The PDK used here is IHP SG13G2 with a modified .lib file: the timing, capacitance and power values were changed, while the .lef, .gds and wire RC files are unchanged. All results below are for the modified .lib, and differ from what the original PDK gives.

`src/rtl/alarm_pkg.sv`:
```
// -----------------------------------------------------------------------------
// alarm_pkg
// Shared definitions for the alarm controllers. The single-zone alarm FSM
// also imports this package, so the state encoding must stay fixed.
//   alarm_state_e : 3-bit state code (IDLE/ARMED/ENTRY/ALARM/SILENCED)
//   max_int       : elaboration-time helper for sizing counters
// -----------------------------------------------------------------------------
package alarm_pkg;

    typedef enum logic [2:0] {
        S_IDLE     = 3'b000,
        S_ARMED    = 3'b001,
        S_ENTRY    = 3'b010,
        S_ALARM    = 3'b011,
        S_SILENCED = 3'b100
    } alarm_state_e;

    function automatic int max_int(input int a, input int b);
        return (a > b) ? a : b;
    endfunction

endpackage

```
`src/rtl/zone_rr_arb.sv`:
```
// -----------------------------------------------------------------------------
// zone_rr_arb
// Combinational round-robin zone picker. The search starts at ptr+1 (mod
// NZONES) and wraps, so the zone granted last time gets the lowest priority.
// The parent module holds the pointer.
// Ports:
//   req   in  [NZONES-1:0]          tripped-zone request vector
//   ptr   in  [clog2(NZONES)-1:0]   index granted last time
//   grant out [clog2(NZONES)-1:0]   granted zone index (holds ptr if none)
//   valid out                       at least one request was granted
// -----------------------------------------------------------------------------
module zone_rr_arb #(
    parameter int NZONES = 4
) (
    input  logic [NZONES-1:0]         req,
    input  logic [$clog2(NZONES)-1:0] ptr,
    output logic [$clog2(NZONES)-1:0] grant,
    output logic                      valid
);

    localparam int IW = $clog2(NZONES);

    logic [IW-1:0] idx;

    always_comb begin
        grant = ptr;
        valid = 1'b0;
        idx   = '0;
        for (int i = 1; i <= NZONES; i++) begin
            idx = IW'((int'(ptr) + i) % NZONES);
            if (!valid && req[idx]) begin
                valid = 1'b1;
                grant = idx;
            end
        end
    end

endmodule

```
`src/rtl/zone_alarm_ctrl.sv`:
```
// -----------------------------------------------------------------------------
// zone_alarm_ctrl
// Multi-zone intrusion alarm sequencer with round-robin zone attribution.
// Build option: define ZONE_ALARM_ENTRY_DELAY_EN to insert the ENTRY delay
// state between ARMED and ALARM. Without it a trip while ARMED goes straight
// to ALARM and code 010 is treated as an illegal state.
//
// state      | meaning
// -----------+-----------------------------------------------------------
// IDLE  000  | disarmed; arm_req accepted only with all zones quiet
// ARMED 001  | watching zones
// ENTRY 010  | entry delay running (ENTRY_CYCLES cycles), siren off
// ALARM 011  | siren on for SIREN_CYCLES cycles
// SILENCE 100| siren timed out; any new trip re-enters ALARM directly
//
// Ports:
//   clk, rst_n       clock, async active-low reset
//   arm_req          level request to arm (ignored unless IDLE)
//   disarm_req       level request to disarm (wins over arm_req)
//   zone_in          [NZONES] sensor levels, 1 = tripped
//   siren            registered siren drive
//   state            [3] registered state code
//   zone_id          [clog2(NZONES)] zone that caused the current trip
//   zone_log         [NZONES] zones tripped since the last disarm
//   arm_fail         one-cycle pulse when arming is refused
// -----------------------------------------------------------------------------
module zone_alarm_ctrl
    import alarm_pkg::*;
#(
    parameter int NZONES       = 4,
    parameter int ENTRY_CYCLES = 16,
    parameter int SIREN_CYCLES = 64
) (
    input  logic                      clk,
    input  logic                      rst_n,
    input  logic                      arm_req,
    input  logic                      disarm_req,
    input  logic [NZONES-1:0]         zone_in,
    output logic                      siren,
    output logic [2:0]                state,
    output logic [$clog2(NZONES)-1:0] zone_id,
    output logic [NZONES-1:0]         zone_log,
    output logic                      arm_fail
);

    localparam int IW = $clog2(NZONES);
    localparam int CW = $clog2(max_int(ENTRY_CYCLES, SIREN_CYCLES)) + 1;

    alarm_state_e      state_q, state_d;
    logic              siren_q, siren_d;
    logic [CW-1:0]     cnt_q, cnt_d;
    logic [IW-1:0]     zone_id_q, zone_id_d;
    logic [NZONES-1:0] zone_log_q, zone_log_d;
    logic              arm_fail_q, arm_fail_d;
    logic [IW-1:0]     ptr_q, ptr_d;

    logic [IW-1:0]     grant;
    logic              grant_valid;
    logic [NZONES-1:0] grant_onehot;

    zone_rr_arb #(.NZONES(NZONES)) u_arb (
        .req   (zone_in),
        .ptr   (ptr_q),
        .grant (grant),
        .valid (grant_valid)
    );

    assign grant_onehot = NZONES'(1) << grant;

    always_ff @(posedge clk or negedge rst_n) begin
        if (!rst_n) begin
            state_q    <= S_IDLE;
            siren_q    <= 1'b0;
            cnt_q      <= '0;
            zone_id_q  <= '0;
            zone_log_q <= '0;
            arm_fail_q <= 1'b0;
            ptr_q      <= IW'(NZONES - 1);
        end else begin
            state_q    <= state_d;
            siren_q    <= siren_d;
            cnt_q      <= cnt_d;
            zone_id_q  <= zone_id_d;
            zone_log_q <= zone_log_d;
            arm_fail_q <= arm_fail_d;
            ptr_q      <= ptr_d;
        end
    end

    always_comb begin
        state_d    = state_q;
        siren_d    = siren_q;
        cnt_d      = cnt_q;
        zone_id_d  = zone_id_q;
        zone_log_d = zone_log_q;
        arm_fail_d = 1'b0;
        ptr_d      = ptr_q;

        // Disarm from any active state; zone_id and the RR pointer are kept
        // so the next incident still rotates fairly.
        if (disarm_req && state_q != S_IDLE) begin
            state_d    = S_IDLE;
            siren_d    = 1'b0;
            cnt_d      = '0;
            zone_log_d = '0;
        end else begin
            case (state_q)
                S_IDLE: begin
                    siren_d = 1'b0;
                    cnt_d   = '0;
                    if (arm_req && !disarm_req) begin
                        if (|zone_in) arm_fail_d = 1'b1;
                        else          state_d    = S_ARMED;
                    end
                end

                S_ARMED: begin
                    if (grant_valid) begin
                        zone_id_d  = grant;
                        ptr_d      = grant;
                        zone_log_d = zone_log_q | grant_onehot;
                        cnt_d      = '0;
`ifdef ZONE_ALARM_ENTRY_DELAY_EN
                        state_d    = S_ENTRY;
`else
                        state_d    = S_ALARM;
                        siren_d    = 1'b1;
`endif
                    end
                end

`ifdef ZONE_ALARM_ENTRY_DELAY_EN
                S_ENTRY: begin
                    zone_log_d = zone_log_q | zone_in;
                    if (cnt_q == CW'(ENTRY_CYCLES - 1)) begin
                        state_d = S_ALARM;
                        siren_d = 1'b1;
                        cnt_d   = '0;
                    end else begin
                        cnt_d   = cnt_q + CW'(1);
                    end
                end
`endif

                S_ALARM: begin
                    zone_log_d = zone_log_q | zone_in;
                    if (cnt_q == CW'(SIREN_CYCLES - 1)) begin
                        state_d = S_SILENCED;
                        siren_d = 1'b0;
                        cnt_d   = '0;
                    end else begin
                        cnt_d   = cnt_q + CW'(1);
                    end
                end

                S_SILENCED: begin
                    zone_log_d = zone_log_q | zone_in;
                    if (grant_valid) begin
                        state_d   = S_ALARM;
                        siren_d   = 1'b1;
                        cnt_d     = '0;
                        zone_id_d = grant;
                        ptr_d     = grant;
                    end
                end

                default: begin
                    state_d = S_IDLE;
                    siren_d = 1'b0;
                    cnt_d   = '0;
                end
            endcase
        end
    end

    assign siren    = siren_q;
    assign state    = state_q;
    assign zone_id  = zone_id_q;
    assign zone_log = zone_log_q;
    assign arm_fail = arm_fail_q;

endmodule

```
`config.mk`:
```
export PLATFORM = ihp-sg13g2
export DESIGN_NAME = zone_alarm_ctrl
export DESIGN_NICKNAME = d
export VERILOG_FILES = /design/src/rtl/alarm_pkg.sv /design/src/rtl/zone_rr_arb.sv /design/src/rtl/zone_alarm_ctrl.sv
export SDC_FILE = /design/constraint.sdc
export NUM_CORES = 1
export LEC_CHECK = 0
export BUFFER_PORTS_ARGS = -buffer_cell sg13g2_buf_2
export CAP_MARGIN = 20
export CORE_AREA = 18 18 81 84
export CTS_CLUSTER_DIAMETER = 80
export CTS_CLUSTER_SIZE = 5
export DETAILED_ROUTE_END_ITERATION = 10
export DIE_AREA = 0 0 99 102
export LIB_FILES = /design/modified/sg13g2_stdcell_typ_1p20V_25C.lib
export PLACE_DENSITY = 0.75
export SLEW_MARGIN = 20
export SYNTH_ARGS = -nofsm -noshare
export SYNTH_HDL_FRONTEND = slang
export SYNTH_SLANG_ARGS = --single-unit
```
`constraint.sdc`:
```
create_clock -name clk -period 1 [get_ports clk]
set_input_delay 0 -clock clk [delete_from_list [all_inputs] [get_ports clk]]
set_output_delay 0 -clock clk [all_outputs]
set_load 0.005 [all_outputs]
```
`ihp-sg13g2_excerpts/config.mk`:
```
# From ihp-sg13g2/config.mk (excerpt)
# A value set with ?= is a default, which the design's own settings replace.
export DONT_USE_CELLS += \
sg13g2_lgcp_1 \
sg13g2_sighold \
sg13g2_slgcp_1 \
sg13g2_dfrbp_2
export MIN_ROUTING_LAYER    ?= Metal2
export MAX_ROUTING_LAYER    ?= Metal5
```
`ihp-sg13g2_excerpts/tech.lef`:
```
# From ihp-sg13g2/lef/sg13g2_tech.lef (excerpt)
LAYER Metal1
  TYPE ROUTING ;
  DIRECTION HORIZONTAL ;
  PITCH 0.42 ;
  WIDTH 0.16 ;
END Metal1
LAYER Metal2
  TYPE ROUTING ;
  DIRECTION VERTICAL ;
  PITCH 0.48 ;
  WIDTH 0.20 ;
END Metal2
LAYER Metal3
  TYPE ROUTING ;
  DIRECTION HORIZONTAL ;
  PITCH 0.42 ;
  WIDTH 0.20 ;
END Metal3
LAYER Metal4
  TYPE ROUTING ;
  DIRECTION VERTICAL ;
  PITCH 0.48 ;
  WIDTH 0.20 ;
END Metal4
LAYER Metal5
  TYPE ROUTING ;
  DIRECTION HORIZONTAL ;
  PITCH 0.42 ;
  WIDTH 0.20 ;
END Metal5
# From ihp-sg13g2/lef/sg13g2_stdcell.lef (excerpt)
SITE CoreSite
  CLASS CORE ;
  SIZE 0.48 BY 3.78 ;
END CoreSite
```
`ihp-sg13g2_excerpts/setRC.tcl`:
```
# From ihp-sg13g2/setRC.tcl (excerpt)
# kohm/um and pF/um, for estimates until the routed wires are extracted.
set_layer_rc -layer Metal2 -resistance 2.53519E-03 -capacitance 1.69121E-04
set_layer_rc -layer Metal3 -resistance 1.54329E-03 -capacitance 1.82832E-04
set_layer_rc -layer Metal4 -resistance 6.31424E-04 -capacitance 1.66454E-04
set_layer_rc -layer Metal5 -resistance 6.84051E-04 -capacitance 8.57431E-05
set_wire_rc -signal -resistance 2.07259E-03 -capacitance 1.73072E-04
set_wire_rc -clock -resistance 2.48603E-03 -capacitance 1.44812E-04
```
`ihp-sg13g2_excerpts/modified/cells.lib`:
```
/* Modified .lib (not the original IHP SG13G2 values) */
/* An excerpt, not the whole library; the values are the modified ones that the flow read. Cells:
   for some kinds of gate, the type with the most total area after synthesis of run 1. Some cells of
   the worst setup path after layout of run 1 are included. Some of that path's arcs have their
   delay table, with only the index points near the path's slews and loads. Where several tables fit
   an arc's edges, the slowest sets its delay; tables that set no delay on this path are left out.
   Further tables are examples, with their first few index points only. Everything else is left out.
   */
/* /design/modified/sg13g2_stdcell_typ_1p20V_25C.lib (modified) */
library (sg13g2_stdcell_typ_1p20V_25C) {
  delay_model : table_lookup;
  capacitive_load_unit (1,pf);
  leakage_power_unit : "1pW";
  time_unit : "1ns";
  voltage_unit : "1V";
  nom_voltage : 1.2;
  power_lut_template (POWER_7x7ds1) {
    variable_1 : input_transition_time;
    variable_2 : total_output_net_capacitance;
  }
  lu_table_template (TIMING_DELAY_7x7ds1) {
    variable_1 : input_net_transition;
    variable_2 : total_output_net_capacitance;
  }
  power_lut_template (passive_POWER_7x1ds1) {
    variable_1 : input_transition_time;
  }
  cell (sg13g2_a21oi_1) {
    area : 9.072;
    cell_leakage_power : 61.8176;
    pin (Y) {
      direction : "output";
      function : "!((A1*A2)+B1)";
      timing () {
        related_pin : "A1";
        timing_sense : negative_unate;
        timing_type : combinational;
        cell_rise (TIMING_DELAY_7x7ds1) {
          index_1 ("0.0186, 0.0966, 0.174");
          index_2 ("0.001, 0.0234");
          values ( \
            "0.0304916, 0.116157", \
            "0.0472211, 0.137255", \
            "0.0563788, 0.154994" \
          );
        }
      }
      internal_power () {
        related_pin : "B1";
        rise_power (POWER_7x7ds1) {
          index_1 ("0.0186, 0.0966");
          index_2 ("0.001, 0.0234, 0.039");
          values ( \
            "0.0030426, 0.00364966, 0.00359366", \
            "0.00296195, 0.00331201, 0.00337718" \
          );
        }
      }
    }
    pin (A1) {
      direction : "input";
      capacitance : 0.00259197;
    }
    pin (A2) {
      direction : "input";
      capacitance : 0.00262256;
    }
    pin (B1) {
      direction : "input";
      capacitance : 0.00247533;
    }
  }
  cell (sg13g2_and3_1) {
    area : 12.7008;
    cell_leakage_power : 77.7309;
    pin (X) {
      direction : "output";
      function : "(A*B*C)";
      timing () {
        related_pin : "A";
        timing_sense : positive_unate;
        timing_type : combinational;
        cell_rise (TIMING_DELAY_7x7ds1) {
          index_1 ("0.0186, 0.0966, 0.174");
          index_2 ("0.001, 0.0234");
          values ( \
            "0.0638293, 0.117511", \
            "0.086407, 0.140451", \
            "0.102843, 0.157976" \
          );
        }
      }
    }
    pin (A) {
      direction : "input";
      capacitance : 0.00180036;
    }
    pin (B) {
      direction : "input";
      capacitance : 0.00178523;
    }
    pin (C) {
      direction : "input";
      capacitance : 0.00179096;
    }
  }
  cell (sg13g2_dfrbpq_1) {
    area : 48.9888;
    cell_leakage_power : 285.889;
    pin (Q) {
      direction : "output";
      function : "IQ";
      timing () {
        related_pin : "CLK";
        timing_sense : non_unate;
        timing_type : rising_edge;
        cell_rise (TIMING_DELAY_7x7ds1) {
          index_1 ("0.0186, 0.0966");
          index_2 ("0.001, 0.0234, 0.039");
          values ( \
            "0.104729, 0.148443, 0.177464", \
            "0.129902, 0.174, 0.2031" \
          );
        }
      }
    }
    pin (CLK) {
      direction : "input";
      capacitance : 0.00216035;
      internal_power () {
        rise_power (passive_POWER_7x1ds1) {
          index_1 ("0.0186, 0.0966, 0.174");
          values ( \
            "0.0111573, 0.0107671, 0.0107938" \
          );
        }
      }
    }
    pin (D) {
      direction : "input";
      capacitance : 0.0011073;
    }
    pin (RESET_B) {
      direction : "input";
      capacitance : 0.00396759;
    }
    ff (IQ,IQN) {
      clear : "RESET_B'";
      clocked_on : "CLK";
      next_state : "D";
    }
  }
  cell (sg13g2_dlygate4sd3_1) {
    area : 16.3296;
    pin (X) {
      direction : "output";
      function : "A";
      timing () {
        related_pin : "A";
        timing_sense : positive_unate;
        timing_type : combinational;
        cell_fall (TIMING_DELAY_7x7ds1) {
          index_1 ("0.0186, 0.0966");
          index_2 ("0.001, 0.0234");
          values ( \
            "0.351751, 0.428311", \
            "0.394033, 0.47057" \
          );
        }
      }
    }
    pin (A) {
      direction : "input";
      capacitance : 0.00138161;
    }
  }
  cell (sg13g2_inv_1) {
    area : 5.4432;
    cell_leakage_power : 41.5821;
    pin (Y) {
      direction : "output";
      function : "!(A)";
    }
    pin (A) {
      direction : "input";
      capacitance : 0.00252336;
    }
  }
  cell (sg13g2_inv_2) {
    area : 7.2576;
    pin (Y) {
      direction : "output";
      function : "!(A)";
      timing () {
        related_pin : "A";
        timing_sense : negative_unate;
        timing_type : combinational;
        cell_fall (TIMING_DELAY_7x7ds1) {
          index_1 ("0.174, 0.3294");
          index_2 ("0.001, 0.0468, 0.078");
          values ( \
            "0.0395252, 0.139095, 0.179963", \
            "0.0496182, 0.185726, 0.238292" \
          );
        }
      }
    }
    pin (A) {
      direction : "input";
      capacitance : 0.00499389;
    }
  }
  cell (sg13g2_mux2_1) {
    area : 18.144;
    cell_leakage_power : 125.633;
    pin (X) {
      direction : "output";
      function : "(!S*A0)+(S*A1)";
      timing () {
        related_pin : "S";
        timing_sense : negative_unate;
        timing_type : combinational;
        when : "(A0 * !A1)";
        cell_rise (TIMING_DELAY_7x7ds1) {
          index_1 ("0.0186, 0.0966");
          index_2 ("0.001, 0.0234");
          values ( \
            "0.112095, 0.17926", \
            "0.144397, 0.211663" \
          );
        }
      }
    }
    pin (A0) {
      direction : "input";
      capacitance : 0.00264152;
    }
    pin (A1) {
      direction : "input";
      capacitance : 0.00274038;
    }
    pin (S) {
      direction : "input";
      capacitance : 0.00479779;
    }
  }
  cell (sg13g2_nand2_1) {
    area : 7.2576;
    cell_leakage_power : 27.6235;
    pin (Y) {
      direction : "output";
      function : "!(A*B)";
      timing () {
        related_pin : "A";
        timing_sense : negative_unate;
        timing_type : combinational;
        cell_rise (TIMING_DELAY_7x7ds1) {
          index_1 ("0.0186, 0.0966");
          index_2 ("0.001, 0.0234, 0.039");
          values ( \
            "0.0190831, 0.0729627, 0.109281", \
            "0.0367127, 0.108791, 0.146404" \
          );
        }
      }
    }
    pin (A) {
      direction : "input";
      capacitance : 0.00204901;
    }
    pin (B) {
      direction : "input";
      capacitance : 0.00211447;
    }
  }
  cell (sg13g2_nor2_1) {
    area : 7.2576;
    cell_leakage_power : 33.1694;
    pin (Y) {
      direction : "output";
      function : "!(A+B)";
    }
    pin (A) {
      direction : "input";
      capacitance : 0.00237173;
    }
    pin (B) {
      direction : "input";
      capacitance : 0.00227687;
    }
  }
  cell (sg13g2_nor2_2) {
    area : 10.8864;
    pin (Y) {
      direction : "output";
      function : "!(A+B)";
      timing () {
        related_pin : "A";
        timing_sense : negative_unate;
        timing_type : combinational;
        cell_fall (TIMING_DELAY_7x7ds1) {
          index_1 ("0.0186, 0.0966, 0.174, 0.3294");
          index_2 ("0.001, 0.0234");
          values ( \
            "0.0198616, 0.0426862", \
            "0.0410675, 0.0772514", \
            "0.0529947, 0.100622", \
            "0.0690015, 0.134852" \
          );
        }
      }
    }
    pin (A) {
      direction : "input";
      capacitance : 0.00452659;
    }
    pin (B) {
      direction : "input";
      capacitance : 0.00437137;
    }
  }
  cell (sg13g2_o21ai_1) {
    area : 9.072;
    cell_leakage_power : 89.9144;
    pin (Y) {
      direction : "output";
      function : "!((A1+A2)*B1)";
      timing () {
        related_pin : "A1";
        timing_sense : negative_unate;
        timing_type : combinational;
        cell_rise (TIMING_DELAY_7x7ds1) {
          index_1 ("0.0186, 0.0966");
          index_2 ("0.001, 0.0234");
          values ( \
            "0.0668415, 0.223627", \
            "0.0953483, 0.256032" \
          );
        }
      }
      internal_power () {
        related_pin : "B1";
        rise_power (POWER_7x7ds1) {
          index_1 ("0.0186, 0.0966");
          index_2 ("0.001, 0.0234");
          values ( \
            "0.00179519, 0.00233957", \
            "0.00163261, 0.00208938" \
          );
        }
      }
    }
    pin (A1) {
      direction : "input";
      capacitance : 0.00232637;
    }
    pin (A2) {
      direction : "input";
      capacitance : 0.00230501;
    }
    pin (B1) {
      direction : "input";
      capacitance : 0.00221464;
    }
  }
  cell (sg13g2_or2_1) {
    area : 9.072;
    cell_leakage_power : 45.958;
    pin (X) {
      direction : "output";
      function : "(A+B)";
      timing () {
        related_pin : "A";
        timing_sense : positive_unate;
        timing_type : combinational;
        cell_rise (TIMING_DELAY_7x7ds1) {
          index_1 ("0.0186, 0.0966");
          index_2 ("0.001, 0.0234");
          values ( \
            "0.032129, 0.0697344", \
            "0.0533123, 0.091216" \
          );
        }
      }
    }
    pin (A) {
      direction : "input";
      capacitance : 0.00195031;
    }
    pin (B) {
      direction : "input";
      capacitance : 0.00181472;
    }
  }
  cell (sg13g2_xnor2_1) {
    area : 14.5152;
    cell_leakage_power : 83.7498;
    pin (Y) {
      direction : "output";
      function : "!(A^B)";
      timing () {
        related_pin : "A";
        timing_sense : non_unate;
        timing_type : combinational;
        cell_rise (TIMING_DELAY_7x7ds1) {
          index_1 ("0.0186, 0.0966, 0.174");
          index_2 ("0.001, 0.0234");
          values ( \
            "0.0440608, 0.150996", \
            "0.0663696, 0.177052", \
            "0.0802282, 0.199557" \
          );
        }
      }
    }
    pin (A) {
      direction : "input";
      capacitance : 0.00500339;
    }
    pin (B) {
      direction : "input";
      capacitance : 0.0045286;
    }
  }
}
```
The following results are with the modified .lib, not the original.
# --- Yosys cells after proc, flatten, opt, wreduce, memory -nomap -nowiden ---
# Cells that the tools add are included.
op_classes:
  shift: 1
  reduce_logical: 19
  bitwise_logic: 3
  div_mod_pow: 0
  n_lt_le_gt_ge: 4
  n_mux: 37
  mul: 0
  add_sub_neg: 5
  n_eq_ne: 9
ops:
  columns: ["cell", "n"]
  rows:
  - ["two-way mux 7 bit", 3]
  - ["two-way mux 1 bit", 15]
  - ["two-way mux 3 bit", 5]
  - ["one-hot mux 7 bit (2 select lines)", 1]
  - ["< comparator 2 x 3 -> 1 bit, second input constant", 4]
  - ["inequality test 3 bit, second input constant", 4]
  - ["one-hot mux 3 bit (3 select lines)", 1]
  - ["binary-select mux 1 bit (select 2 bit)", 4]
  - ["two-way mux 2 bit", 4]
  - ["two-way mux 4 bit", 2]
  - ["OR 4 bit", 2]
  - ["one-hot mux 4 bit (2 select lines)", 1]
  - ["adder 7 x 1 -> 7 bit, second input constant", 1]
  - ["== test 7 x 6 -> 1 bit, second input constant", 1]
  - ["nonzero test 3 bit", 2]
  - ["logical AND 1 bit", 5]
  - ["adder 2 x 1 -> 2 bit, second input constant", 2]
  - ["adder 2 bit, second input constant", 2]
  - ["logical NOT 1 bit", 4]
  - ["AND reduction 2 bit", 2]
  - ["AND reduction 4 bit", 1]
  - ["OR reduction 2 bit", 2]
  - ["OR reduction 4 bit", 1]
  - ["left shift 1 x 2 -> 4 bit, first input constant", 1]
  - ["other kinds (8)", 8]
word_totals:
  n_memories: 0
  register_bits: 20
  in_bits: 8
  rom_bits: 0
  wordCells: 85
  latchBits: 0
  ramBits: 0
  output_inout_bits: 11

# --- Longest topological paths before layout ---
# Gate-level depths: netlist of run 1.
logic_depth:
  depth_word: 18
  ltp_mapped: 5
  mapped_depth_nobuf: 5

# --- By module ---
# From an unflattened synthesis of run 1, not the netlist that was laid out.
unflattened:
  hier_cells: 127
  hier_area_um2: 2050.2
modules_own_cells:
  columns: ["module", "n_inst", "cells_each", "area_per_inst_um2"]
  rows:
  - ["zone_alarm_ctrl", 1, 112, 1897.8]
  - ["zone_rr_arb", 1, 15, 152.4]

# --- Least setup slack after synthesis of run 1 ---
# No wires, ideal clock.
synth_timing:
  kind: "reg2reg"
  startpoint: "register state_q[2], in the netlist state[2]"
  endpoint: "register state_q[2], in the netlist state[2]"
  stages_incl_launch_ff: 6
  required_ps: 919
  path_buffers: 0
  t_arrival_ps: 629
  setup_ps: 81
  setup_slack_ps: 290
  period_less_slack_ps: 710
  cell_sequence: "dfrbpq_1 > nor2b_2 > o21ai_1 > nor2_2 > nor2_2 > mux2_1"
synth_via:
  elab_chain_len: 4
synth_lines:
  columns: ["element", "line", "text"]
  rows:
  - ["from (decl)", "zone_alarm_ctrl.sv:49", "alarm_state_e state_q, state_d;"]
  - ["from (signal assigned)", "zone_alarm_ctrl.sv:80", "state_q <= state_d;"]
  - ["== test 3 bit (tied with other cells)", "zone_alarm_ctrl.sv:107", "case (state_q)"]
  - ["OR reduction 2 bit (no source line) / logical AND 1 bit (equally long branches)", null, null]
  - ["inequality test 3 x 1 -> 1 bit (no source line) (tied with other cells)", null, null]
  - ["AND reduction 4 bit (no source line) / two-way mux 3 bit (equally long branches)", null, null]
# Parallel ways exist; a longest one is shown, timed or not.
# A chain may end at the register's enable or synchronous reset.

# --- Worst setup path after layout of run 1 ---
layout_timing:
  startpoint: "input zone_in[0]"
  endpoint: "register state_q[2], in the netlist state[2]"
layout_via:
  elab_chain_len: 14
layout_lines:
  columns: ["element", "line", "text"]
  rows:
  - ["from (decl)", "zone_alarm_ctrl.sv:38", "input logic [NZONES-1:0] zone_in,"]
  - ["binary-select mux 1 bit (select 2 bit)", "zone_rr_arb.sv:31", "if (!valid && req[idx]) begin"]
  - ["two-way mux 1 bit (implied by the code)", "zone_rr_arb.sv:31", null]
  - ["two-way mux 1 bit", "zone_rr_arb.sv:31", null]
  - ["logical NOT 1 bit", "zone_rr_arb.sv:31", null]
  - ["logical AND 1 bit", "zone_rr_arb.sv:31", null]
  - ["two-way mux 1 bit", "zone_rr_arb.sv:31", null]
  - ["logical NOT 1 bit", "zone_rr_arb.sv:31", null]
  - ["logical AND 1 bit", "zone_rr_arb.sv:31", null]
  - ["two-way mux 1 bit", "zone_rr_arb.sv:31", null]
  - ["logical NOT 1 bit", "zone_rr_arb.sv:31", null]
  - ["logical AND 1 bit", "zone_rr_arb.sv:31", null]
  - ["two-way mux 1 bit", "zone_rr_arb.sv:31", null]
  - ["inequality test 3 x 1 -> 1 bit (no source line)", null, null]
  - ["AND reduction 4 bit (no source line) *", null, null]
# Every way passes the cells marked *; elsewhere a longest branch is shown, timed or not. The select of a mux whose other input is x is not followed.

# --- Use of the excerpt's cells after synthesis of run 1 ---
synth_cell_usage:
  columns: ["cell_type", "n", "total_area_um2"]
  rows:
  - ["dfrbpq_1", 20, 979.8]
  - ["a21oi_1", 17, 154.2]
  - ["o21ai_1", 13, 117.9]
  - ["nand2_1", 12, 87.1]
  - ["nor2_1", 9, 65.3]
  - ["inv_1", 8, 43.5]
  - ["and3_1", 3, 38.1]
  - ["mux2_1", 2, 36.3]
  - ["nor2_2", 3, 32.7]
  - ["or2_1", 2, 18.1]
  - ["xnor2_1", 1, 14.5]
  - ["inv_2", 1, 7.3]
  - ["types not in the excerpt (13)", 31, 362.8]
  - ["total", 122, 1957.7]

# --- Cell delays on the worst setup path of the routed design of run 1 ---
# Loads are pin plus wire capacitance. Wire resistance can move a delay away from a plain table lookup.
layout_path_start:
  kind: "in2reg"
  port_arrival_ns: 0.0000
layout_arcs:
  columns: ["cell_type", "arc", "edges", "input_wire_delay_ns", "input_transition_ns", "fanout", "output_load_pF", "arc_delay_ns"]
  rows:
  - ["dlygate4sd3_1", "A to X", "fall to fall", 0.0001, 0.0001, 1, 0.0061, 0.3592]
  - ["buf_2", "A to X", "fall to fall", 0.0001, 0.0445, 5, 0.0207, 0.0976]
  - ["nor4_2", "A to Y", "fall to rise", 0.0004, 0.0431, 4, 0.0281, 0.2364]
  - ["inv_2", "A to Y", "rise to fall", 0.0006, 0.2382, 2, 0.0096, 0.0652]
  - ["nor2_2", "A to Y", "fall to rise", 0.0001, 0.0475, 8, 0.0303, 0.1154]
  - ["nor2_2", "A to Y", "rise to fall", 0.0002, 0.1220, 1, 0.0059, 0.0537]
  - ["mux2_1", "S to X", "fall to rise", 0.0001, 0.0328, 1, 0.0027, 0.1231]
layout_path_end:
  t_arrival_ns: 1.0520
  required_ns: 1.0985
  setup_slack_ns: 0.0465

The following results are with the modified .lib, not the original.
==> metrics, run 1 <==
GRT Overall Usage=5.04%; synthesized area=1960 um^2; Non-Filler Instances=155; Reg clk slew, reported paths=0.05 ns; main flop type after synthesis=dfrbpq_1; crit end category=flop; crit path launch type=input pin; Slew HR=90.5%; post-route ant nets=0; maxcap violations=0; Final Hold Violating Endpoints=0; Yosys reg bits=20; commonest non-fill, non-tap cell in the layout=buf_2; part of the power in registers=72.0%; Net count, final=165; Worst Hold Class=in2reg; Clk pwr share=14.7%; Die Area=10100 um^2; outcome=finished clean; Worst Path Arrival=1.05 ns; largest cells by area after synthesis=dfrbpq_1, a21oi_1, o21ai_1; synthesized netlist net count=130; H-Tree Depth=2; P_sw=267 uW; DR vias/cell=6.53; placed cells=144; # IOs=19; VDD IR-drop max=0.00601 V; Tmin final=0.953 ns; Post-CTS Hold Buffers=6; Rows=17; Die Wd=99 um; Max Root-Sink Buffers=2; Post-CTS Setup Bufs=0; quantity of gates resized following cts=0; cell taking the most area after synthesis=dfrbpq_1; fmax=1050 MHz; Internal=1.41 mW; DRC=0; total congestion overflow=0; area grow syn2layout=17.1%; CTS root buffer=buf_2; 1st-iter DRT viols=49; CTS tree=built; RSZ-0062 raised after global routing=no; HPWL after DPL=2.56 mm; number of max-fanout violations in the final report=0; Tap Count=0; largest net degree at the start of global routing=9; sequential area share after synthesis=50.0%; layout cell share with drive strength beyond 1=21.3%; Die Y=102 um; Sw Share=16.0%; final setup fails=0; Yosys top cell area share=50.0%; crit path kind=in2reg; yosys warns=1; Leak=82.3 nW; via count=1012; Logic pwr share=13.3%; initial antenna violation count=0; vias in the first global route=941; Final period util=95.3%; ant diodes=0; Slew Limit Fails=0; WL Metal3=1.49 mm; unique cell type count in the Yosys netlist=25; clock skew=0.00170 ns; DR WL Metal4=87 um; number of buffers created by CTS=5; Cells after Synth=122; syn avg cell area=16.0 um^2; Max FO, Critical Path=8; clock sinks=20; gpl congestion=0.456; first-pass GRT wire length=5.53 mm; Worst-Margin Slew=0.238 ns; setup TNS=0 ns; drt total wl=3.41 mm; Port Buffers=18; drt first pass iters=4; Avg WL per Cell=22.0 um; CP required=1.10 ns; commonest non-fill, non-tap cells in the layout=buf_2, dfrbpq_1, a21oi_1, o21ai_1, nand2_1; Initial Util=48.8%; wire length on Metal2=1.83 mm; Core Box Area=4010 um^2; Clock Latency Late Sink=0.18 ns; Pwr Density=730 nW/um^2
==> kinds of logic after synthesis <==
group / share of synthesized area, %
flops: 50.0
compound gates: 19.3
simple gates: 24.5
mux: 2.87
buf+inv: 2.60
xor+xnor: 0.741
==> flip-flops by register name, summed over array words and instances, names as in the netlist <==
| name | cells |
|---|---|
| cnt_q | 7 |
| zone_log | 4 |
| state | 3 |
| ptr_q | 2 |
| zone_id | 2 |
| arm_fail | 1 |
| siren | 1 |
==> cells in the mapped netlist, types with 2 or more instances <==
library cell,count
nor3_1,4
or2_1,2
a21oi_1,17
a22oi_1,2
nor2_1,9
nand3_1,6
nor2b_2,2
nand2b_1,3
inv_1,8
dfrbpq_1,20
nand2_1,12
and3_1,3
a221oi_1,4
nor2b_1,3
a21o_1,2
mux2_1,2
o21ai_1,13
nor2_2,3
==> worst max-delay path: stages <==
cell,delay (ns)
dlygate4sd3_1,0.36
buf_2,0.10
nor4_2,0.24
inv_2,0.07
nor2_2,0.12
nor2_2,0.05
mux2_1,0.12
==> layer usage <==
layer   GRT usage [%]  vias to the layer above  share of wire (%)
Metal5              0                        -                  0
Metal4              0                        0                2.6
Metal3           7.62                       28                 44
Metal2           13.1                      470                 54
Metal1              -                      514                  -
==> power by group through the flow <==
stage / clock, mW / sequential, mW / combinational, mW
finish: 0.245 / 1.20 / 0.223
global route: 0.289 / 1.21 / 0.244
CTS: 0.255 / 1.20 / 0.223
detailed placement: 0 / 1.22 / 0.206
global placement: 0 / 1.22 / 0.202
floorplan: 0 / 1.22 / 0.124
==> final timing paths <==
check	slack, ns	from	to	cells past startpoint
worst max register to register	0.19	state[0]$_DFFE_PN0P_	state[2]$_DFFE_PN0P_	5
worst min-delay path	0.02	disarm_req	state[0]$_DFFE_PN0P_	4
worst min register to register	0.20	cnt_q[6]$_DFFE_PN0P_	cnt_q[6]$_DFFE_PN0P_	1
worst max-delay path	0.05	zone_in[0]	state[2]$_DFFE_PN0P_	7
max in group asynchronous	0.41	rst_n	cnt_q[4]$_DFFE_PN0P_	3
min in group asynchronous	0.35	rst_n	cnt_q[6]$_DFFE_PN0P_	2
==> through the flow <==
step	hold slack [ns]	setup slack [ns]	cell area (um^2)	utilization (%)	total power, mW
2_1_floorplan	0.0650	0.290	1960	-	1.34
3_3_place_gp	0.138	0.247	2150	53.6	1.42
3_5_place_dp	0.138	0.209	2150	53.6	1.43
4_1_cts	0.0127	0.0812	2290	57.2	1.68
5_1_grt	0.00442	0.00431	2290	57.2	1.74
6_report	0.0212	0.0465	2290	57.2	1.67
==> area by class of cell <==
| cell class | instances | area (um^2) |
|---|---|---|
| inverter | 9 | 50.8 |
| multi-input combinational | 93 | 927 |
| clock buffer | 5 | 45.4 |
| timing repair buffer | 28 | 290 |
| fill | 214 | 1720 |
| sequential | 20 | 980 |
Note: power is estimated with default switching activity, not from simulation.
==> inputs of run 2 (changes only) <==
--- a/config.mk
+++ b/config.mk
@@ -7,13 +7,13 @@
 export LEC_CHECK = 0
 export BUFFER_PORTS_ARGS = -buffer_cell sg13g2_buf_2
 export CAP_MARGIN = 20
-export CORE_AREA = 18 18 81 84
+export CORE_AREA = 18 18 94 97
 export CTS_CLUSTER_DIAMETER = 80
 export CTS_CLUSTER_SIZE = 5
 export DETAILED_ROUTE_END_ITERATION = 10
-export DIE_AREA = 0 0 99 102
+export DIE_AREA = 0 0 112 115
 export LIB_FILES = /design/modified/sg13g2_stdcell_typ_1p20V_25C.lib
-export PLACE_DENSITY = 0.75
+export PLACE_DENSITY = 0.55
 export SLEW_MARGIN = 20
 export SYNTH_ARGS = -nofsm -noshare
 export SYNTH_HDL_FRONTEND = slang
The following results are with the modified .lib, not the original.
==> run 2 against run 1 <==
  * Wire length is 4.3% higher
  * Register-to-register slack about the same
  * Critical path depth stayed put
  * Sequential share of layout area rose by 0.10 points
  * Global-route usage decreased by 0.97 points
  * Fmax rose by 2.3%
  * Total power increased by 6.7%
  * Hold slack got worse by 0.014 ns
  * Via count fell by 4.3%
  * Critical endpoint unchanged
  * Largest power group unchanged
==> metrics, run 2 (same netlist as run 1, synthesis figures left out) <==
CTS root buffer=buf_4; gpl congestion=0.449; via count=968; Slew Limit Fails=0; Net count, final=163; DR vias/cell=6.33; Port Buffers=18; drt total wl=3.56 mm; Design Power=1.78 mW; VDD IR-drop max=0.00519 V; clock skew=0.00734 ns; reg-to-reg endpoint=state[2]$_DFFE_PN0P_; Tmin final=0.932 ns; FF/Latch Area=980 um^2; CP required=1.11 ns; setup TNS=0 ns; crit path kind=in2reg; quantity of gates resized following cts=0; Tap Count=0; number of buffers created by CTS=5; Max FO, Critical Path=8; Fillers=361; vias in the first global route=937; Largest Register=cnt_q; area grow syn2layout=16.9%; Non-Filler Instances=153; DR WL Metal4=38 um; Rows=20; largest net degree at the start of global routing=9; Slew HR=91.3%; outcome=finished clean; ant diodes=0; placed cells=144; fmax=1070 MHz; Worst Path Arrival=1.04 ns; final setup fails=0; CTS tree=built; Die Area=12900 um^2; 1st-iter DRT viols=86; Max Root-Sink Buffers=2; GRT Overall Usage=4.07%; Reg clk slew, reported paths=0.04 ns; Die Y=115 um; Core Box Area=5700 um^2; post-route ant nets=0; r2r startpoint=state[0]$_DFFE_PN0P_; WL Metal3=1.44 mm; FF-to-FF path depth=5; clock sinks=20; reg2reg setup slack=0.19 ns; wire length on Metal2=2.08 mm; H-Tree Depth=2; # IOs=19; Leak=158 nW; first-pass GRT wire length=5.68 mm; Avg WL per Cell=23.2 um; Worst Hold Class=in2async; initial antenna violation count=0; commonest non-fill, non-tap cell in the layout=dfrbpq_1; Pwr Density=780 nW/um^2; maxcap violations=0; crit end category=flop; Initial Util=34.4%; number of flip-flops in the largest register=7; total congestion overflow=0; Worst-Margin Slew=0.219 ns; RSZ-0062 raised after global routing=no; HPWL after DPL=2.74 mm; commonest non-fill, non-tap cells in the layout=dfrbpq_1, buf_2, a21oi_1, o21ai_1, nand2_1; Final Hold Violating Endpoints=0; Die Wd=112 um; Clock Latency Late Sink=0.18 ns; Final period util=93.2%; layout cell share with drive strength beyond 1=21.6%; drt first pass iters=4; Multi-input gate area=927 um^2; number of max-fanout violations in the final report=0; crit path launch type=input pin; DRC=0
-- run 2: changes by cell type in the layout (fill, tap and decap cells not counted), sizes merged --
| cell | delta |
|---|---|
| dlygate4sd3 | -2 |
-- run 2: worst max-delay path by stage --
| stage | start | end | slack, ns |
|---|---|---|---|
| 2_1_floorplan | state[2]$_DFFE_PN0P_ | state[2]$_DFFE_PN0P_ | 0.29 |
| 3_3_place_gp | state[0]$_DFFE_PN0P_ | state[2]$_DFFE_PN0P_ | 0.24 |
| 3_5_place_dp | state[0]$_DFFE_PN0P_ | state[2]$_DFFE_PN0P_ | 0.20 |
| 4_1_cts | zone_in[0] | state[2]$_DFFE_PN0P_ | 0.07 |
| 5_1_grt | zone_in[1] | cnt_q[3]$_DFFE_PN0P_ | 0.02 |
| 6_report | zone_in[0] | state[2]$_DFFE_PN0P_ | 0.07 |
-- run 2: power breakdown --
part / switching [mW] / internal, mW
clock: 0.158 / 0.196
combinational: 0.106 / 0.113
sequential: 0.0260 / 1.19
total: 0.289 / 1.50
-- run 2: through the flow --
stage               util, %  area [um^2]  worst slack, ns  hold slack [ns]
floorplan                 -         1960            0.290           0.0650
detailed placement     37.7         2150            0.195            0.135
finish                 40.2         2290           0.0681          0.00732
global placement       37.7         2150            0.238            0.137
CTS                    40.2         2290           0.0666          0.00201
global route           40.2         2290           0.0211          0.00205
-- run 2: repair_timing --
action                                 4_1_cts  5_1_grt
endpoints found under the hold margin        4        0
hold buffers                                 4        0
setup buffers                                0        0
setup endpoints to repair                    0        0
-- run 2: metal layers --
metal / global-route usage, % / share of wire (%) / vias up
Metal4: 0 / 1.1 / 0
Metal2: 11.4 / 58 / 440
Metal5: 0 / 0 / -
Metal3: 5.73 / 40 / 11
Metal1: - / - / 517
-- run 2: layout make-up --
type                            count  share of cell area [%]
Inverter                            9                    2.22
Timing Repair Buffer               26                    11.3
Sequential cell                    20                    42.8
Clock buffer                        5                    3.17
Multi-Input combinational cell     93                    40.5
-- run 2: critical path, cell delays in order --
cell	delay (ns)
dlygate4sd3_1	0.35
buf_2	0.10
nor4_2	0.22
inv_2	0.07
nor2_2	0.12
nor2_2	0.06
mux2_1	0.12
==> inputs of run 3 (changes only) <==
==> constraint.sdc (replaced) <==
create_clock -name clk -period 1 [get_ports clk]
set_input_delay 0.1 -clock clk [delete_from_list [all_inputs] [get_ports clk]]
set_output_delay 0.1 -clock clk [all_outputs]
set_load 0.005 [all_outputs]
The following results are with the modified .lib, not the original.
==> run 3 against run 2 <==
  * Sequential share of layout area grew 1.3 points
  * First-iteration DRC count shrank 21%
  * Core utilization shrank 1.1 points
  * Critical endpoint unchanged
==> metrics, run 3 (same netlist as run 1, synthesis figures left out) <==
quantity of gates resized following cts=0; crit path launch type=flop; Post-CTS Hold Buffers=0; fmax=1240 MHz; layout cell share with drive strength beyond 1=22.1%; Worst-Margin Slew=0.210 ns; CTS root buffer=buf_4; Worst Hold Class=in2reg; CTS tree=built; max incr delay on CP=0.18 ns; initial antenna violation count=0; ant diodes=0; part of the power in registers=68.7%; DR vias/cell=6.49; maxcap violations=0; # IOs=19; Largest Register=cnt_q; drt total wl=3.52 mm; P_sw=278 uW; Initial Util=34.4%; Max FO, Critical Path=8; Rows=20; Reg clk slew, reported paths=0.04 ns; outcome=finished clean; Clock Latency Late Sink=0.18 ns; crit path kind=reg2reg; crit end category=flop; largest net degree at the start of global routing=9; vias in the first global route=917; Worst Path Arrival=0.91 ns; DRC=0; number of max-fanout violations in the final report=0; Core Box Area=5700 um^2; GRT Overall Usage=4.10%; Die Area=12900 um^2; Final period util=80.8%; number of flip-flops in the largest register=7; Internal=1.49 mW; gpl congestion=0.448; first-pass GRT wire length=5.61 mm; number of buffers created by CTS=5; area grow syn2layout=13.5%; Logic pwr share=11.8%; Tap Count=0; Non-Filler Instances=149; 1st-iter DRT viols=68; commonest non-fill, non-tap cells in the layout=dfrbpq_1, buf_2, a21oi_1, o21ai_1, nand2_1; Die Y=115 um; CP required=1.10 ns; Slew Limit Fails=0; Max Root-Sink Buffers=2; Leak=161 nW; clock skew=0.00244 ns; Slew HR=91.6%; total congestion overflow=0; Worst path slowest cell=o21ai_1; clock sinks=20; Avg WL per Cell=23.6 um; crit-path cells=nor2b_2 -> o21ai_1 -> nor2_2 -> nor2_2 -> mux2_1; Post-CTS Setup Bufs=0; Pwr Density=794 nW/um^2; H-Tree Depth=2; drt first pass iters=4; post-route ant nets=0; Clk pwr share=19.5%; Final Hold Violating Endpoints=0; commonest non-fill, non-tap cell in the layout=dfrbpq_1; Tmin final=0.808 ns; RSZ-0062 raised after global routing=no; Die Wd=112 um; VDD IR-drop max=0.00330 V; HPWL after DPL=2.81 mm; Port Buffers=18; final setup fails=0; placed cells=144; Net count, final=159; setup TNS=0 ns; most used cell, CP=nor2_2; Sw Share=15.7%; via count=967
-- run 3: changes by cell type in the layout (fill, tap and decap cells not counted), sizes merged --
| cell | delta |
|---|---|
| dlygate4sd3 | -4 |
-- run 3: final timing paths --
kind                                      start                    to  slack (ns)  depth (start not counted)
hold / removal                          arm_req    arm_fail$_DFF_PN0_        0.06                          2
min in group asynchronous                 rst_n  cnt_q[1]$_DFFE_PN0P_        0.11                          1
max in group asynchronous                 rst_n     siren$_DFFE_PN0P_        0.66                          2
hold reg to reg            cnt_q[6]$_DFFE_PN0P_  cnt_q[6]$_DFFE_PN0P_        0.19                          1
setup reg to reg           state[0]$_DFFE_PN0P_  state[2]$_DFFE_PN0P_        0.19                          5
setup / recovery           state[0]$_DFFE_PN0P_  state[2]$_DFFE_PN0P_        0.19                          5
-- run 3: area by class of cell --
class | instances | area, um^2
clock buffers | 5 | 72.6
fillers | 357 | 3470
inverters | 9 | 50.8
multi-input cells | 93 | 927
flip-flops and latches | 20 | 980
repair buffers | 22 | 192
-- run 3: power groups by stage --
stage / Sequential [mW] / Combinational, mW / Clock, mW
6_report: 1.21 / 0.208 / 0.343
5_1_grt: 1.22 / 0.240 / 0.392
4_1_cts: 1.21 / 0.212 / 0.359
3_5_place_dp: 1.23 / 0.210 / 0
3_3_place_gp: 1.22 / 0.207 / 0
2_1_floorplan: 1.22 / 0.124 / 0
-- run 3: layer usage --
| layer | track usage, % | wire (um) | share of wire, % | up-vias |
|---|---|---|---|---|
| Metal5 | 0 | 0 | 0 | - |
| Metal2 | 11.2 | 1960 | 56 | 445 |
| Metal1 | - | - | - | 506 |
| Metal4 | 0 | 66 | 1.9 | 0 |
| Metal3 | 5.98 | 1490 | 42 | 16 |
-- run 3: stage by stage --
| step | power (mW) | setup slack [ns] | instance area (um^2) | utilization, % | hold WS [ns] |
|---|---|---|---|---|---|
| floorplan | 1.34 | 0.290 | 1960 | - | 0.165 |
| global placement | 1.43 | 0.184 | 2150 | 37.7 | 0.191 |
| detailed placement | 1.44 | 0.161 | 2150 | 37.7 | 0.190 |
| CTS | 1.78 | 0.168 | 2220 | 39.0 | 0.0546 |
| global route | 1.85 | 0.106 | 2220 | 39.0 | 0.0460 |
| finish | 1.76 | 0.192 | 2220 | 39.0 | 0.0610 |
-- run 3: worst max-delay path, delay by kind of cell (launching register included) --
family	cells	cell delay, ns
AND/OR/NAND/NOR	3	0.26
multiplexers	1	0.15
AO/OA/AOI/OAI	1	0.18
flip-flops	1	0.15
